This run uses the ASAP7 PDK with modified .lib files. The gates' delay, capacitance and power values were changed, so the results differ from those of the original ASAP7. The other PDK files (.lef, .gds, wire RC) are unchanged.

[config.mk]
export PLATFORM = asap7
export DESIGN_NAME = aer_spike_encoder
export DESIGN_NICKNAME = d
export VERILOG_FILES = /design/src/rtl/aer_spike_encoder.sv
export SDC_FILE = /design/constraint.sdc
export NUM_CORES = 1
export LEC_CHECK = 0
export BUFFER_PORTS_ARGS = -buffer_cell BUFx2_ASAP7_75t_R
export CORE_MARGIN = 1
export CORE_UTILIZATION = 59
export CORNER = TC
export CTS_CLUSTER_SIZE = 30
export DETAILED_ROUTE_END_ITERATION = 10
export GPL_ROUTABILITY_DRIVEN = 0
export PLACE_DENSITY = 0.86
export SLEW_MARGIN = 20
export SYNTH_ARGS = -nofsm -noshare
export SYNTH_HDL_FRONTEND = slang
export SYNTH_SLANG_ARGS = --single-unit
export TC_NLDM_LIB_FILES = /design/modified/asap7sc7p5t_AO_RVT_TT_nldm_211120.lib /design/modified/asap7sc7p5t_INVBUF_RVT_TT_nldm_220122.lib /design/modified/asap7sc7p5t_OA_RVT_TT_nldm_211120.lib /design/modified/asap7sc7p5t_SIMPLE_RVT_TT_nldm_211120.lib /design/modified/asap7sc7p5t_SEQ_RVT_TT_nldm_220123.lib
[constraint.sdc]
# times in ps, capacitances in fF
create_clock -name clk -period 590 [get_ports clk]
set_clock_uncertainty 15 [all_clocks]
set_input_delay 29.5 -clock clk [delete_from_list [all_inputs] [get_ports clk]]
set_output_delay 29.5 -clock clk [all_outputs]
set_load 1 [all_outputs]
[src/rtl/aer_spike_encoder.sv]
// AER spike encoder: priority-serialises an 8-bit spike vector into a FIFO of address events.
// Define AER_TIMESTAMP_EN to attach a free-running TS_W-bit timestamp to each event.
module aer_spike_encoder #(
  parameter int DEPTH = 8,
  parameter int TS_W  = 8
) (
  input  logic            clk,
  input  logic            rst_n,
  input  logic [7:0]      spike_in,
  input  logic            spike_valid,
  output logic [2:0]      aer_addr,
  output logic [TS_W-1:0] aer_ts,
  output logic            aer_valid,
  input  logic            aer_ready,
  output logic [7:0]      drop_cnt,
  output logic            ovf,
  input  logic            clr_ovf
);

  localparam int AW = $clog2(DEPTH);
  localparam int CW = AW + 1;
`ifdef AER_TIMESTAMP_EN
  localparam int EW = 3 + TS_W;
`else
  localparam int EW = 3;
`endif

  logic [7:0]    r_pend;
  logic [EW-1:0] r_mem [DEPTH];
  logic [AW-1:0] r_wp;
  logic [AW-1:0] r_rp;
  logic [CW-1:0] r_cnt;
  logic [7:0]    r_drop;
  logic          r_ovf;

  logic [2:0]    w_sel;
  logic          w_full;
  logic          w_push;
  logic          w_pop;
  logic [7:0]    w_clr;
  logic [7:0]    w_lost;
  logic [3:0]    w_nlost;
  logic [8:0]    w_dsum;
  logic [EW-1:0] w_entry;
  logic [EW-1:0] w_head;

  // Descending scan so the lowest set index wins.
  always_comb begin
    w_sel = '0;
    for (int i = 7; i >= 0; i--) begin
      if (r_pend[i]) w_sel = 3'(i);
    end
  end

  assign w_full = (r_cnt == CW'(DEPTH));
  assign w_push = (|r_pend) && !w_full;
  assign w_pop  = (r_cnt != '0) && aer_ready;
  assign w_clr  = w_push ? (8'd1 << w_sel) : 8'd0;

  // A new spike on a still-pending, unserviced bit is lost.
  assign w_lost = spike_valid ? (spike_in & r_pend & ~w_clr) : 8'd0;

  always_comb begin
    w_nlost = '0;
    for (int i = 0; i < 8; i++) begin
      w_nlost = w_nlost + 4'(w_lost[i]);
    end
  end

  assign w_dsum = {1'b0, r_drop} + 9'(w_nlost);

`ifdef AER_TIMESTAMP_EN
  logic [TS_W-1:0] r_ts;

  always_ff @(posedge clk or negedge rst_n) begin
    if (!rst_n) r_ts <= '0;
    else        r_ts <= r_ts + TS_W'(1);
  end

  assign w_entry = {w_sel, r_ts};
  assign aer_ts  = w_head[TS_W-1:0];
`else
  assign w_entry = w_sel;
  assign aer_ts  = '0;
`endif

  always_ff @(posedge clk or negedge rst_n) begin
    if (!rst_n) begin
      r_pend <= '0;
    end else if (spike_valid) begin
      r_pend <= (r_pend & ~w_clr) | spike_in;
    end else begin
      r_pend <= r_pend & ~w_clr;
    end
  end

  always_ff @(posedge clk or negedge rst_n) begin
    if (!rst_n) begin
      for (int i = 0; i < DEPTH; i++) r_mem[i] <= '0;
      r_wp  <= '0;
      r_rp  <= '0;
      r_cnt <= '0;
    end else begin
      if (w_push) begin
        r_mem[r_wp] <= w_entry;
        r_wp        <= r_wp + AW'(1);
      end
      if (w_pop) r_rp <= r_rp + AW'(1);
      r_cnt <= r_cnt + CW'(w_push) - CW'(w_pop);
    end
  end

  // Clear wins over any drop counted in the same cycle.
  always_ff @(posedge clk or negedge rst_n) begin
    if (!rst_n) begin
      r_drop <= '0;
      r_ovf  <= 1'b0;
    end else if (clr_ovf) begin
      r_drop <= '0;
      r_ovf  <= 1'b0;
    end else if (w_nlost != '0) begin
      r_drop <= w_dsum[8] ? 8'hFF : w_dsum[7:0];
      r_ovf  <= 1'b1;
    end
  end

  assign w_head    = r_mem[r_rp];
  assign aer_addr  = w_head[EW-1 -: 3];
  assign aer_valid = (r_cnt != '0);
  assign drop_cnt  = r_drop;
  assign ovf       = r_ovf;

endmodule

[asap7_excerpts/config.mk]
# Excerpt of asap7/config.mk
# A value set with ?= is a default, which the design's own settings replace.
export DONT_USE_CELLS          = *x1p*_ASAP7* *xp*_ASAP7*
export DONT_USE_CELLS          += SDF* ICG*
export PLACE_DENSITY ?= 0.60
export MIN_ROUTING_LAYER       ?= M2
export MIN_CLK_ROUTING_LAYER   ?= M4
export MAX_ROUTING_LAYER       ?= M7
[asap7_excerpts/tech.lef]
# Excerpt of asap7/lef/asap7_tech_1x_201209.lef
LAYER M1
  TYPE ROUTING ;
  DIRECTION VERTICAL ;
  PITCH 0.036 ;
  WIDTH 0.018 ;
END M1
LAYER M2
  TYPE ROUTING ;
  DIRECTION HORIZONTAL ;
  WIDTH 0.018 ;
  PITCH 0.045 0.036 ;
END M2
LAYER M3
  TYPE ROUTING ;
  DIRECTION VERTICAL ;
  PITCH 0.036 ;
  WIDTH 0.018 ;
END M3
LAYER M4
  TYPE ROUTING ;
  DIRECTION HORIZONTAL ;
  PITCH 0.048 ;
  WIDTH 0.024 ;
END M4
LAYER M5
  TYPE ROUTING ;
  DIRECTION VERTICAL ;
  PITCH 0.048 ;
  WIDTH 0.024 ;
END M5
LAYER M6
  TYPE ROUTING ;
  DIRECTION HORIZONTAL ;
  PITCH 0.064 ;
  WIDTH 0.032 ;
END M6
LAYER M7
  TYPE ROUTING ;
  DIRECTION VERTICAL ;
  PITCH 0.064 ;
  WIDTH 0.032 ;
  TYPE ROUTING ;
  DIRECTION VERTICAL ;
END M7
# Excerpt of asap7/lef/asap7sc7p5t_28_R_1x_220121a.lef
SITE asap7sc7p5t
  CLASS CORE ;
  SIZE 0.054 BY 0.270 ;
END asap7sc7p5t
[asap7_excerpts/setRC.tcl]
# Excerpt of asap7/setRC.tcl
# Resistance in kohm and capacitance in fF, per um of wire. Final timing uses extracted values instead.
set_layer_rc -layer M2 -resistance 4.62311E-02 -capacitance 1.84542E-01
set_layer_rc -layer M3 -resistance 3.63251E-02 -capacitance 1.53955E-01
set_layer_rc -layer M4 -resistance 2.03083E-02 -capacitance 1.89434E-01
set_layer_rc -layer M5 -resistance 1.93005E-02 -capacitance 1.71593E-01
set_layer_rc -layer M6 -resistance 1.18619E-02 -capacitance 1.76146E-01
set_layer_rc -layer M7 -resistance 1.25311E-02 -capacitance 1.47030E-01
set_wire_rc -signal -resistance 3.23151E-02 -capacitance 1.73323E-01
set_wire_rc -clock -resistance 5.13971E-02 -capacitance 1.44549E-01
[asap7_excerpts/modified/cells.lib]
/* modified .lib: these are not the original PDK's values */
/* An excerpt, not the whole library; the values are the modified ones that the flow read. It holds,
   for a selection of cell families, the type with the most instances after synthesis of the first
   run. It also covers part of the worst setup path after layout of the first run. Delay tables are
   given for some arcs of that path, cut to the rows and columns near its slews and loads. Where
   several tables fit an arc's edges, the slowest sets its delay; tables that set no delay on this
   path are left out. The other tables are samples, cut to their first index points. All files have
   the units and conditions of the first. Everything else is left out. */
/* /design/modified/asap7sc7p5t_AO_RVT_TT_nldm_211120.lib (modified) */
library (asap7sc7p5t_AO_RVT_TT_nldm_211120) {
  delay_model : table_lookup;
  capacitive_load_unit (1,ff);
  leakage_power_unit : "1pW";
  time_unit : "1ps";
  voltage_unit : "1V";
  nom_voltage : 0.7;
  lu_table_template (delay_template_7x7_x1) {
    variable_1 : input_net_transition;
    variable_2 : total_output_net_capacitance;
  }
  power_lut_template (power_template_7x7_x1) {
    variable_1 : input_transition_time;
    variable_2 : total_output_net_capacitance;
  }
  cell (AO21x1_ASAP7_75t_R) {
    area : 0.08748;
    leakage_power () {
      value : 55.8132;
    }
    pin (Y) {
      direction : output;
      function : "(A1 * A2) + (B)";
      internal_power () {
        related_pin : "B";
        when : "(!A1 * !A2)";
        rise_power (power_template_7x7_x1) {
          index_1 ("5, 10");
          index_2 ("0.72, 1.44");
          values ( \
            "0.162726, 0.169253", \
            "0.156028, 0.162187" \
          );
        }
      }
    }
    pin (A1) {
      direction : input;
      capacitance : 0.722832;
      rise_capacitance : 0.722832;
      fall_capacitance : 0.711723;
    }
    pin (A2) {
      direction : input;
      capacitance : 0.741026;
      rise_capacitance : 0.741026;
      fall_capacitance : 0.740493;
    }
    pin (B) {
      direction : input;
      capacitance : 0.741958;
      rise_capacitance : 0.733863;
      fall_capacitance : 0.741958;
    }
  }
  cell (AOI21x1_ASAP7_75t_R) {
    area : 0.11664;
    pin (Y) {
      direction : output;
      function : "(!A1 * !B) + (!A2 * !B)";
      timing () {
        related_pin : "A2";
        timing_sense : negative_unate;
        timing_type : combinational;
        cell_rise (delay_template_7x7_x1) {
          index_1 ("20, 40");
          index_2 ("0.72, 1.44, 2.88");
          values ( \
            "8.18745, 9.95843, 13.234", \
            "10.2523, 12.3865, 16.1465" \
          );
        }
      }
    }
    pin (A1) {
      direction : input;
      capacitance : 1.44628;
      rise_capacitance : 1.42848;
      fall_capacitance : 1.44628;
    }
    pin (A2) {
      direction : input;
      capacitance : 1.25228;
      rise_capacitance : 1.25228;
      fall_capacitance : 1.2512;
    }
    pin (B) {
      direction : input;
      capacitance : 1.47468;
      rise_capacitance : 1.47468;
      fall_capacitance : 1.47212;
    }
  }
}
/* /design/modified/asap7sc7p5t_INVBUF_RVT_TT_nldm_220122.lib (modified) */
library (asap7sc7p5t_INVBUF_RVT_TT_nldm_211120) {
  lu_table_template (delay_template_7x7_x1) {
    variable_1 : input_net_transition;
    variable_2 : total_output_net_capacitance;
  }
  cell (BUFx2_ASAP7_75t_R) {
    area : 0.0729;
    leakage_power () {
      value : 85.9484;
    }
    pin (Y) {
      direction : output;
      function : "A";
      timing () {
        related_pin : "A";
        timing_sense : positive_unate;
        timing_type : combinational;
        cell_rise (delay_template_7x7_x1) {
          index_1 ("5, 10");
          index_2 ("1.44, 2.88");
          values ( \
            "13.7113, 16.3958", \
            "15.1506, 17.7786" \
          );
        }
      }
    }
    pin (A) {
      direction : input;
      capacitance : 0.587707;
      rise_capacitance : 0.587707;
      fall_capacitance : 0.587653;
    }
  }
  cell (INVx1_ASAP7_75t_R) {
    area : 0.04374;
    leakage_power () {
      value : 50.6472;
    }
    pin (Y) {
      direction : output;
      function : "!A";
      timing () {
        related_pin : "A";
        timing_sense : negative_unate;
        timing_type : combinational;
        cell_fall (delay_template_7x7_x1) {
          index_1 ("20, 40, 80");
          index_2 ("0.72, 1.44, 2.88");
          values ( \
            "8.89337, 11.7694, 16.1935", \
            "11.6767, 15.6839, 21.6332", \
            "15.2746, 20.8718, 29.213" \
          );
        }
      }
    }
    pin (A) {
      direction : input;
      capacitance : 0.576533;
      rise_capacitance : 0.576533;
      fall_capacitance : 0.576272;
    }
  }
}
/* /design/modified/asap7sc7p5t_OA_RVT_TT_nldm_211120.lib (modified) */
library (asap7sc7p5t_OA_RVT_TT_nldm_211120) {
  lu_table_template (delay_template_7x7_x1) {
    variable_1 : input_net_transition;
    variable_2 : total_output_net_capacitance;
  }
  cell (OA211x2_ASAP7_75t_R) {
    area : 0.11664;
    pin (Y) {
      direction : output;
      function : "(A1 * B * C) + (A2 * B * C)";
      timing () {
        related_pin : "B";
        timing_sense : positive_unate;
        timing_type : combinational;
        when : "(A1 * A2 * C)";
        cell_fall (delay_template_7x7_x1) {
          index_1 ("20, 40");
          index_2 ("1.44, 2.88, 5.76");
          values ( \
            "38.129, 41.951, 48.0629", \
            "45.3414, 49.1129, 55.2731" \
          );
        }
      }
    }
    pin (A1) {
      direction : input;
      capacitance : 0.473449;
      rise_capacitance : 0.468629;
      fall_capacitance : 0.473449;
    }
    pin (A2) {
      direction : input;
      capacitance : 0.501401;
      rise_capacitance : 0.501151;
      fall_capacitance : 0.501401;
    }
    pin (B) {
      direction : input;
      capacitance : 0.381998;
      rise_capacitance : 0.381998;
      fall_capacitance : 0.375923;
    }
    pin (C) {
      direction : input;
      capacitance : 0.39232;
      rise_capacitance : 0.39232;
      fall_capacitance : 0.38398;
    }
  }
  cell (OA21x2_ASAP7_75t_R) {
    area : 0.10206;
    leakage_power () {
      value : 174.266;
    }
    pin (Y) {
      direction : output;
      function : "(A1 * B) + (A2 * B)";
    }
    pin (A1) {
      direction : input;
      capacitance : 0.538043;
      rise_capacitance : 0.530731;
      fall_capacitance : 0.538043;
    }
    pin (A2) {
      direction : input;
      capacitance : 0.567344;
      rise_capacitance : 0.566406;
      fall_capacitance : 0.567344;
    }
    pin (B) {
      direction : input;
      capacitance : 0.555474;
      rise_capacitance : 0.555474;
      fall_capacitance : 0.548158;
    }
  }
}
/* /design/modified/asap7sc7p5t_SIMPLE_RVT_TT_nldm_211120.lib (modified) */
library (asap7sc7p5t_SIMPLE_RVT_TT_nldm_211120) {
  lu_table_template (delay_template_7x7_x1) {
    variable_1 : input_net_transition;
    variable_2 : total_output_net_capacitance;
  }
  power_lut_template (power_template_7x7_x1) {
    variable_1 : input_transition_time;
    variable_2 : total_output_net_capacitance;
  }
  cell (AND3x1_ASAP7_75t_R) {
    area : 0.08748;
    leakage_power () {
      value : 63.4788;
    }
    pin (Y) {
      direction : output;
      function : "(A * B * C)";
      timing () {
        related_pin : "C";
        timing_sense : positive_unate;
        timing_type : combinational;
        cell_rise (delay_template_7x7_x1) {
          index_1 ("10, 20");
          index_2 ("0.72, 1.44, 2.88");
          values ( \
            "20.1561, 23.2622, 28.6249", \
            "21.6097, 24.7077, 30.0575" \
          );
        }
      }
    }
    pin (A) {
      direction : input;
      capacitance : 0.542575;
      rise_capacitance : 0.541974;
      fall_capacitance : 0.542575;
    }
    pin (B) {
      direction : input;
      capacitance : 0.508774;
      rise_capacitance : 0.508774;
      fall_capacitance : 0.497813;
    }
    pin (C) {
      direction : input;
      capacitance : 0.508107;
      rise_capacitance : 0.508107;
      fall_capacitance : 0.496135;
    }
  }
  cell (FAx1_ASAP7_75t_R) {
    area : 0.20412;
    leakage_power () {
      value : 152.776;
    }
    pin (CON) {
      direction : output;
      function : "(!A * !B) + (!A * !CI) + (!B * !CI)";
    }
    pin (SN) {
      direction : output;
      function : "(A * B * !CI) + (A * !B * CI) + (!A * B * CI) + (!A * !B * !CI)";
      timing () {
        related_pin : "A";
        timing_sense : positive_unate;
        timing_type : combinational;
        when : "(!B * CI)";
        cell_rise (delay_template_7x7_x1) {
          index_1 ("10, 20, 40");
          index_2 ("1.44, 2.88");
          values ( \
            "28.0886, 42.6409", \
            "29.4794, 44.0925", \
            "31.9439, 46.6209" \
          );
        }
      }
    }
    pin (A) {
      direction : input;
      capacitance : 2.08273;
      rise_capacitance : 2.07855;
      fall_capacitance : 2.08273;
    }
    pin (B) {
      direction : input;
      capacitance : 2.27625;
      rise_capacitance : 2.27528;
      fall_capacitance : 2.27625;
    }
    pin (CI) {
      direction : input;
      capacitance : 1.70368;
      rise_capacitance : 1.70122;
      fall_capacitance : 1.70368;
    }
  }
  cell (NAND2x1_ASAP7_75t_R) {
    area : 0.08748;
    leakage_power () {
      value : 73.9008;
    }
    pin (Y) {
      direction : output;
      function : "(!A) + (!B)";
      timing () {
        related_pin : "A";
        timing_sense : negative_unate;
        timing_type : combinational;
        cell_rise (delay_template_7x7_x1) {
          index_1 ("5, 10");
          index_2 ("0.72, 1.44, 2.88");
          values ( \
            "7.05643, 9.07208, 13.0035", \
            "8.2229, 10.3047, 14.223" \
          );
        }
      }
      internal_power () {
        related_pin : "B";
        rise_power (power_template_7x7_x1) {
          index_1 ("5, 10, 20");
          index_2 ("0.72, 1.44");
          values ( \
            "0.285026, 0.296364", \
            "0.273812, 0.282696", \
            "0.26272, 0.269479" \
          );
        }
      }
    }
    pin (A) {
      direction : input;
      capacitance : 0.901067;
      rise_capacitance : 0.901067;
      fall_capacitance : 0.868114;
    }
    pin (B) {
      direction : input;
      capacitance : 0.901201;
      rise_capacitance : 0.899847;
      fall_capacitance : 0.901201;
    }
  }
  cell (NOR2x1_ASAP7_75t_R) {
    area : 0.08748;
    leakage_power () {
      value : 43.4933;
    }
    pin (Y) {
      direction : output;
      function : "(!A * !B)";
      timing () {
        related_pin : "A";
        timing_sense : negative_unate;
        timing_type : combinational;
        cell_rise (delay_template_7x7_x1) {
          index_1 ("20, 40, 80");
          index_2 ("0.72, 1.44, 2.88, 5.76");
          values ( \
            "13.3423, 16.5296, 22.1876, 33.3511", \
            "16.5669, 20.4063, 27.0774, 38.7136", \
            "20.6419, 25.7328, 34.1233, 47.8737" \
          );
        }
      }
    }
    pin (A) {
      direction : input;
      capacitance : 1.19162;
      rise_capacitance : 1.14685;
      fall_capacitance : 1.19162;
    }
    pin (B) {
      direction : input;
      capacitance : 1.21044;
      rise_capacitance : 1.21044;
      fall_capacitance : 1.2075;
    }
  }
  cell (OR2x2_ASAP7_75t_R) {
    area : 0.08748;
    leakage_power () {
      value : 91.6135;
    }
    pin (Y) {
      direction : output;
      function : "(A) + (B)";
      timing () {
        related_pin : "A";
        timing_sense : positive_unate;
        timing_type : combinational;
        cell_rise (delay_template_7x7_x1) {
          index_1 ("5, 10, 20");
          index_2 ("1.44, 2.88");
          values ( \
            "12.1486, 14.3638", \
            "13.3069, 15.5326", \
            "15.518, 17.7149" \
          );
        }
      }
    }
    pin (A) {
      direction : input;
      capacitance : 0.562456;
      rise_capacitance : 0.549958;
      fall_capacitance : 0.562456;
    }
    pin (B) {
      direction : input;
      capacitance : 0.578048;
      rise_capacitance : 0.578048;
      fall_capacitance : 0.57671;
    }
  }
  cell (TIEHIx1_ASAP7_75t_R) {
    area : 0.04374;
    leakage_power () {
      value : 0.885601;
    }
    pin (H) {
      direction : output;
      function : "1";
    }
  }
  cell (XNOR2x2_ASAP7_75t_R) {
    area : 0.16038;
    leakage_power () {
      value : 179.768;
    }
    pin (Y) {
      direction : output;
      function : "(A * B) + (!A * !B)";
      timing () {
        related_pin : "B";
        timing_sense : negative_unate;
        timing_type : combinational;
        when : "!A";
        cell_fall (delay_template_7x7_x1) {
          index_1 ("5, 10, 20");
          index_2 ("1.44, 2.88");
          values ( \
            "34.1295, 37.7838", \
            "35.6131, 39.2336", \
            "38.2382, 41.883" \
          );
        }
      }
    }
    pin (A) {
      direction : input;
      capacitance : 0.982382;
      rise_capacitance : 0.978077;
      fall_capacitance : 0.982382;
    }
    pin (B) {
      direction : input;
      capacitance : 0.949751;
      rise_capacitance : 0.949751;
      fall_capacitance : 0.844128;
    }
  }
}
/* /design/modified/asap7sc7p5t_SEQ_RVT_TT_nldm_220123.lib (modified) */
library (asap7sc7p5t_SEQ_RVT_TT_nldm_220123) {
  lu_table_template (delay_template_7x7) {
    variable_1 : input_net_transition;
    variable_2 : total_output_net_capacitance;
  }
  power_lut_template (passive_power_template_7x1) {
    variable_1 : input_transition_time;
  }
  cell (DFFASRHQNx1_ASAP7_75t_R) {
    area : 0.37908;
    leakage_power () {
      value : 196.217;
    }
    pin (QN) {
      direction : output;
      function : "IQN";
      timing () {
        related_pin : "CLK";
        timing_sense : non_unate;
        timing_type : rising_edge;
        cell_fall (delay_template_7x7) {
          index_1 ("40, 80, 160");
          index_2 ("2.88, 5.76, 11.52");
          values ( \
            "66.2778, 77.698, 96.0891", \
            "73.2655, 84.6888, 103.083", \
            "82.7937, 94.2174, 112.596" \
          );
        }
      }
    }
    pin (CLK) {
      direction : input;
      capacitance : 0.611027;
      rise_capacitance : 0.611027;
      fall_capacitance : 0.608647;
      internal_power () {
        when : "(!D * !RESETN * !SETN * !QN)";
        rise_power (passive_power_template_7x1) {
          index_1 ("5, 10, 20");
          values ( \
            "0.259004, 0.256185, 0.251451" \
          );
        }
      }
    }
    pin (D) {
      direction : input;
      capacitance : 0.741416;
      rise_capacitance : 0.741416;
      fall_capacitance : 0.737557;
    }
    pin (RESETN) {
      direction : input;
      capacitance : 0.976523;
      rise_capacitance : 0.976523;
      fall_capacitance : 0.973268;
    }
    pin (SETN) {
      direction : input;
      capacitance : 1.42487;
      rise_capacitance : 1.42196;
      fall_capacitance : 1.42487;
    }
    ff (IQN,IQNN) {
      clear : "!SETN";
      clocked_on : "CLK";
      next_state : "!D";
      preset : "!RESETN";
    }
  }
}
(results with the modified .lib)
# Cells and area after synthesis of the first run, for the excerpt's cell types
[synth_cells_by_type]
columns = ["lib_cell", "count", "area_um2"]
rows = [
  ["DFFASRHQNx1", 51, 19.333],
  ["INVx1", 41, 1.793],
  ["AO21x1", 29, 2.537],
  ["NAND2x1", 26, 2.274],
  ["BUFx2", 19, 1.385],
  ["OA21x2", 17, 1.735],
  ["NOR2x1", 17, 1.487],
  ["AND3x1", 14, 1.225],
  ["OA211x2", 12, 1.400],
  ["XNOR2x2", 11, 1.764],
  ["OR2x2", 8, 0.700],
  ["FAx1", 7, 1.429],
  ["AOI21x1", 6, 0.700],
  ["TIEHIx1", 1, 0.044],
  ["types not in the excerpt (19)", 54, 6.415],
  ["total", 313, 44.221],
]

# Cell delays on the worst setup path of the routed design of the first run
# With extracted wires. A load is pins plus wire; the timer also models wire resistance, so a delay can differ from the table's value at that load.
[layout_launch]
path_type = "register to register"
launch_clk_at_ps = 50.1
[layout_arcs]
columns = ["lib_cell", "pins", "edges", "wire_delay_in_ps", "in_slew_ps", "output_load_fF", "arc_delay_ps"]
rows = [
  ["DFFASRHQNx1", "CLK->QN", "rise->fall", 0.0, 45.3, 3.63, 69.9],
  ["OA211x2", "B->Y", "fall->fall", 0.5, 38.0, 0.58, 42.3],
  ["OA211x2", "A2->Y", "fall->fall", 0.0, 11.9, 8.52, 45.9],
  ["AND3x1", "B->Y", "fall->fall", 1.5, 39.2, 2.96, 27.0],
  ["AOI21x1", "A2->Y", "fall->rise", 0.4, 20.2, 1.57, 10.2],
  ["AND3x1", "C->Y", "rise->rise", 0.2, 14.9, 2.41, 27.5],
  ["FAx1", "A->SN", "rise->fall", 0.2, 23.5, 0.90, 26.4],
  ["INVx1", "A->Y", "fall->rise", 0.1, 18.1, 1.73, 13.8],
  ["FAx1", "CI->SN", "rise->fall", 0.1, 17.4, 3.50, 52.0],
  ["NOR2x1", "A->Y", "fall->rise", 0.4, 60.4, 2.19, 27.0],
  ["FAx1", "A->SN", "rise->rise", 0.2, 30.8, 1.65, 32.9],
  ["INVx1", "A->Y", "rise->fall", 0.1, 34.1, 2.37, 18.0],
  ["FAx1", "B->CON", "fall->rise", 0.2, 21.2, 3.22, 25.9],
  ["FAx1", "CI->CON", "rise->fall", 0.3, 42.7, 1.37, 16.9],
  ["XOR2x2", "B->Y", "fall->rise", 0.2, 20.1, 1.25, 37.2],
  ["XNOR2x2", "B->Y", "rise->fall", 0.1, 12.2, 0.77, 34.5],
  ["AND2x2", "B->Y", "fall->fall", 0.1, 9.6, 1.34, 16.8],
  ["OAI22x1", "B2->Y", "fall->rise", 0.1, 8.2, 0.86, 13.0],
]
[layout_capture]
arrival_ps = 592.0
required_time_ps = 607.4
slack_ps = 15.5

(results with the modified .lib)
==> results.cfg, run 1 <==
[route]
m4_length_um = 72
postRouteAntennaNets = 0
wl_per_cell_um = 1.618
finalWirelength_um = 772
top_layer = M5
drc = 0
vias = 3021
avgViaCountPerCell = 6.333
wl_m2_um = 262
drtPass1Iterations = 3
m3_length_um = 413
drtIter0Drc = 98

[sta]
hold_viol = 0
max_freq_ghz = 1.741
slew_viol_final = 0
period_needed_ps = 574.5
rsz0062_at_grt = no
finalCritPeriodShare_pct = 97.37
finalSetupTns_ps = 0
setup_viol = 0
tightest_slew_ps = 235.2
relSlewSlack_pct = 26.51

[worst_setup_path]
required_ps = 607
path_class = register to register
r2r-end = drop_cnt[3]
endpoint = drop_cnt[3]
r2r_cells = 17
worstPathArrival_ps = 592
r2r_slack_ps = 15
timing.rr.start = r_pend[5]
cp_max_fo = 11
worstSetupStartpoint = r_pend[5]
startpoint_type = register
endpoint_kind = register

[synth]
syn_area_um2 = 44.22
synth_cells = 313
async_flop_share_pct = 100.0
synth_top_area_share_pct = 43.72
ys_warn_count = 1
yosysMostFrequentCell = DFFASRHQNx1
synth-seq-area-share_pct = 43.72
synth_commonest_cells = 51 x DFFASRHQNx1, 41 x INVx1, 29 x AO21x1
synth.avg_cell_area_um2 = 0.1413
synth_top_flop_cell = DFFASRHQNx1
synth_cell_types = 33
yosys-top-cells-area = DFFASRHQNx1 44%, AO21x1 5.7%, NAND2x1 5.1%
yosys.area.top_type = DFFASRHQNx1
ys_seq_elements = 51

[clock_tree]
cts_repair_resize_count = 0
clk_transition_reported_paths_ps = 45
htree_levels = 2
hold_buffers = 31
postCtsSetupBuffers = 0
cts_buffers = 5
cts_buffer_depth = 2
cts.sinks = 51
cts-root-buf = BUFx2
cts_tree = built
clk_latency_ps = 50

[global_route]
grt_max_degree = 52
grt_first_pass_wirelength_um = 1277
grt_pass1_vias = 2950
grt_use_total_pct = 8.701
overflow = 0

[power]
power_w = 0.0005605
vdd_drop_max_mv = 3.202
leakagePower_nw = 23.84
powerDensity_nw_per_um2 = 10820

[floorplanning]
core_um2 = 71.86
io_pins = 34
die-area_um2 = 113.6
start_util_pct = 61.53
die_x_um = 10.66
fp.dieH_um = 10.66
rows = 31

[cells_and_area]
diodes = 0
fin_util_pct = 72.08
syn_to_final_growth_pct = 17.15
fin_nets = 434
drive_above_1_share_pct = 32.77

[run_status]
outcome = finished clean

[place]
portBuffers = 25
post-dp-hpwl_um = 556.5

[run]
drv_cap = 0

[hold_path]
min_path_type = input port to async pin
critical path: stages, from the launching register on:
cell	delay [ps]
DFFASRHQNx1	70
OA211x2	42
OA211x2	46
AND3x1	27
AOI21x1	10
AND3x1	27
FAx1	26
INVx1	14
FAx1	52
NOR2x1	27
FAx1	33
INVx1	18
FAx1	26
FAx1	17
XOR2x2	37
XNOR2x2	34
AND2x2	17
OAI22x1	13
worst min path at each step:
stage	startpoint	endpoint	slack [ps]	cells after the start
after floorplan	rst_n	drop_cnt[0]	-3	0
after global placement	clr_ovf	drop_cnt[7]	26	2
after detailed placement	clr_ovf	drop_cnt[7]	27	2
after CTS	spike_in[0]	r_pend[0]	6	5
after global routing	spike_in[1]	r_pend[1]	4	5
final	rst_n	r_rp[1]	5	1
area by class of cell:
type,count,area [um^2]
clock buffer,5,0.3645
clock inverter,3,0.2187
fill,365,20.06
inverter,42,1.852
multi-input combinational,199,21.56
sequential,51,19.33
tap,62,1.808
tie,59,2.581
timing repair buffer,56,4.082
through the flow:
| stage | setup slack (ps) | instance area [um^2] | hold WS (ps) | cells |
|---|---|---|---|---|
| finish | 15.49 | 51.80 | 4.684 | 477 |
| global placement | 41.27 | 48.96 | 26.46 | 438 |
| global route | 0.6884 | 51.80 | 4.019 | 477 |
| detailed placement | 26.95 | 48.96 | 26.52 | 438 |
| CTS | 23.08 | 51.80 | 5.756 | 477 |
| floorplan | 47.68 | 46.71 | -3.488 | 370 |
per-layer routing:
metal / track usage, % / up-vias
M6: 0 / 0
M5: 2.326 / 0
M3: 19.05 / 150
M7: 0 / -
M2: 18.39 / 1690
M4: 2.560 / 28
M1: - / 1153
sequential cells by signal (all words and copies together), names as in the netlist:
| signal | cells |
|---|---|
| r_pend | 8 |
| r_rp | 3 |
| drop_cnt | 8 |
| r_cnt | 4 |
| r_mem | 24 |
| r_wp | 3 |
| ovf | 1 |
report_power, final:
part,internal (W),leakage [nW],switching (W),total [W]
Clock,0.0000135,0.443,0.0000401,0.0000535
Combinational,0.000180,17.5,0.000135,0.000315
Sequential,0.000145,5.91,0.0000477,0.000192
Total,0.000338,23.8,0.000223,0.000560
kinds of logic after synthesis:
| logic type | synth area share [%] |
|---|---|
| buffers and inverters | 7.319 |
| and+or+nand+nor | 20.15 |
| adders and majority gates | 3.825 |
| AOI/OAI and AO/OA | 18.60 |
| other | 0.1978 |
| DFF | 43.72 |
| xor gates and xnor gates | 6.198 |
cell usage in the layout, fill, tap and decap left out, types with 3 or more instances in the layout:
| master | instances |
|---|---|
| OA211x2 | 12 |
| TIEHIx1 | 51 |
| FAx1 | 7 |
| AO21x1 | 29 |
| XOR2x2 | 5 |
| BUFx2 | 61 |
| OAI21x1 | 6 |
| INVx3 | 3 |
| OR2x2 | 8 |
| OA21x2 | 17 |
| XNOR2x2 | 11 |
| AND2x2 | 8 |
| NOR2x1 | 17 |
| AOI21x1 | 6 |
| AND4x1 | 5 |
| OR3x1 | 8 |
| AND3x1 | 14 |
| OAI22x1 | 4 |
| DFFASRHQNx1 | 51 |
| NAND2x1 | 26 |
| TIELOx1 | 8 |
| INVx1 | 41 |
Note: power is estimated with default switching activity, not from simulation.
==> run 2, diff against run 1 <==
--- a/config.mk
+++ b/config.mk
@@ -12,6 +12,7 @@
 export CTS_CLUSTER_SIZE = 30
 export DETAILED_ROUTE_END_ITERATION = 10
 export GPL_ROUTABILITY_DRIVEN = 0
+export HOLD_SLACK_MARGIN = 8.0
 export PLACE_DENSITY = 0.86
 export SLEW_MARGIN = 20
 export SYNTH_ARGS = -nofsm -noshare
(results with the modified .lib)
==> results.cfg, run 2 (same netlist as run 1, synthesis figures left out) <==
[floorplanning]
core_um2 = 71.86
io_pins = 34
fp.dieH_um = 10.66
die-area_um2 = 113.6
start_util_pct = 61.53
die_x_um = 10.66
rows = 31

[clock_tree]
cts_buffers = 5
postCtsSetupBuffers = 0
cts-root-buf = BUFx2
cts_tree = built
hold_buffers = 40
clk_transition_reported_paths_ps = 47
htree_levels = 2
cts.sinks = 51
clk_latency_ps = 51
cts_buffer_depth = 2
cts_repair_resize_count = 0

[cells_and_area]
layout_common_cells = 71 x BUFx2, 51 x DFFASRHQNx1, 51 x TIEHIx1, 41 x INVx1, 29 x AO21x1
finish.instance_area_um2 = 52.53
diodes = 0
seq_area_um2 = 19.33
multi_input_area_um2 = 21.56
drive_above_1_share_pct = 34.35
num-fill-cells = 359
top_register = r_mem
syn_to_final_growth_pct = 18.79
fin_nets = 444
largest_register_ffs = 24
final_common_cell = BUFx2

[power]
powerDensity_nw_per_um2 = 10730
power.share.clock_pct = 9.6
swShare_pct = 39.82
p_comb_share_pct = 56.3
internal_power_w = 0.0003392
leakagePower_nw = 24.32
vdd_drop_max_mv = 3.215
pwr-share-seq_pct = 34.1
switchingPower_w = 0.0002244

[sta]
max_freq_ghz = 1.746
period_needed_ps = 572.9
hold_viol = 0
finalCritPeriodShare_pct = 97.10
rsz0062_at_grt = no
slew_viol_final = 0
setup_viol = 0
tightest_slew_ps = 243.6
finalSetupTns_ps = 0
relSlewSlack_pct = 23.88

[worst_setup_path]
r2r_cells = 19
endpoint_kind = register
path_class = register to register
path_depth = 19
endpoint = drop_cnt[3]
cp_max_fo = 10
cp.buffers_inverters = 3
required_ps = 608
worstSetupStartpoint = r_pend[6]
crit_chain = INVx1 -> OA21x2 -> OA21x2 -> NOR2x1 -> OA21x2 -> AOI21x1 -> AND3x1 -> FAx1 -> INVx1 -> FAx1 -> NOR2x1 -> FAx1 -> INVx1 -> FAx1 -> FAx1 -> XOR2x2 -> XNOR2x2 -> AND2x2 -> OAI22x1
worstPathArrival_ps = 591
slowest_delay_ps = 68
r2r-end = drop_cnt[3]
r2r_slack_ps = 17
critical_path.top_delay_family = adder cells
startpoint_type = register
worst_path_most_repeated_cell = FAx1
crit_path_top_delay_cell = DFFASRHQNx1
timing.rr.start = r_pend[6]

[route]
postRouteAntennaNets = 0
finalWirelength_um = 808
wl_per_cell_um = 1.659
avgViaCountPerCell = 6.335
drtPass1Iterations = 3
drtIter0Drc = 94
vias = 3085
drc = 0

[global_route]
grt_max_degree = 52
overflow = 0
grt_first_pass_wirelength_um = 1315
grt_use_total_pct = 9.031
grt_pass1_vias = 2989

[place]
post-dp-hpwl_um = 556.5
placed_cell_area_um2 = 48.96
portBuffers = 25

[run]
drv_cap = 0

[hold_path]
min_path_type = input port to async pin

[run_status]
outcome = finished clean
[run 2: power groups by stage]
| stage | combinational, W | sequential (W) | clock, W |
|---|---|---|---|
| after CTS | 0.000315 | 0.000192 | 0.0000539 |
| after detailed placement | 0.000306 | 0.000196 | 0 |
| after global placement | 0.000301 | 0.000194 | 0 |
| after global routing | 0.000329 | 0.000196 | 0.0000564 |
| after floorplan | 0.000290 | 0.000180 | 0 |
| final | 0.000317 | 0.000192 | 0.0000539 |
[run 2: worst min-delay path by stage]
stage | end | cells after the start | slack, ps | from
final | r_rp[1] | 1 | 0.4 | rst_n
after global routing | drop_cnt[0] | 6 | 11 | clr_ovf
after CTS | r_cnt[1] | 4 | 8 | aer_ready
after floorplan | drop_cnt[0] | 0 | -3 | rst_n
after detailed placement | drop_cnt[7] | 2 | 27 | clr_ovf
after global placement | drop_cnt[7] | 2 | 26 | clr_ovf
[run 2: final cells by class]
cell class	instances	share of cell area [%]
clock buffers	5	0.6939
clock inverters	3	0.4163
inverters	42	3.525
multi-input cells	199	41.05
flip-flops and latches	51	36.80
well taps	62	3.442
tie cells	59	4.913
repair buffers	66	9.159
[run 2: per-layer routing]
metal  wire [um]  GRT usage (%)  vias up
M1             -              -     1174
M2           270          18.84     1720
M3           441          20.33      167
M4            76          2.416       24
M5            21          2.176        0
M6             0              0        0
M7             0              0        -
[run 2: stage by stage]
step / setup WS (ps) / hold WS, ps / utilization [%] / std cells / total power [W]
floorplan: 47.68 / -3.488 / - / 370 / 0.0004702
global placement: 41.27 / 26.46 / 68.13 / 438 / 0.0004956
detailed placement: 26.95 / 26.52 / 68.13 / 438 / 0.0005013
CTS: 23.10 / 8.113 / 73.00 / 486 / 0.0005614
global route: 3.081 / 11.11 / 73.10 / 487 / 0.0005812
finish: 17.11 / 0.4428 / 73.10 / 487 / 0.0005637
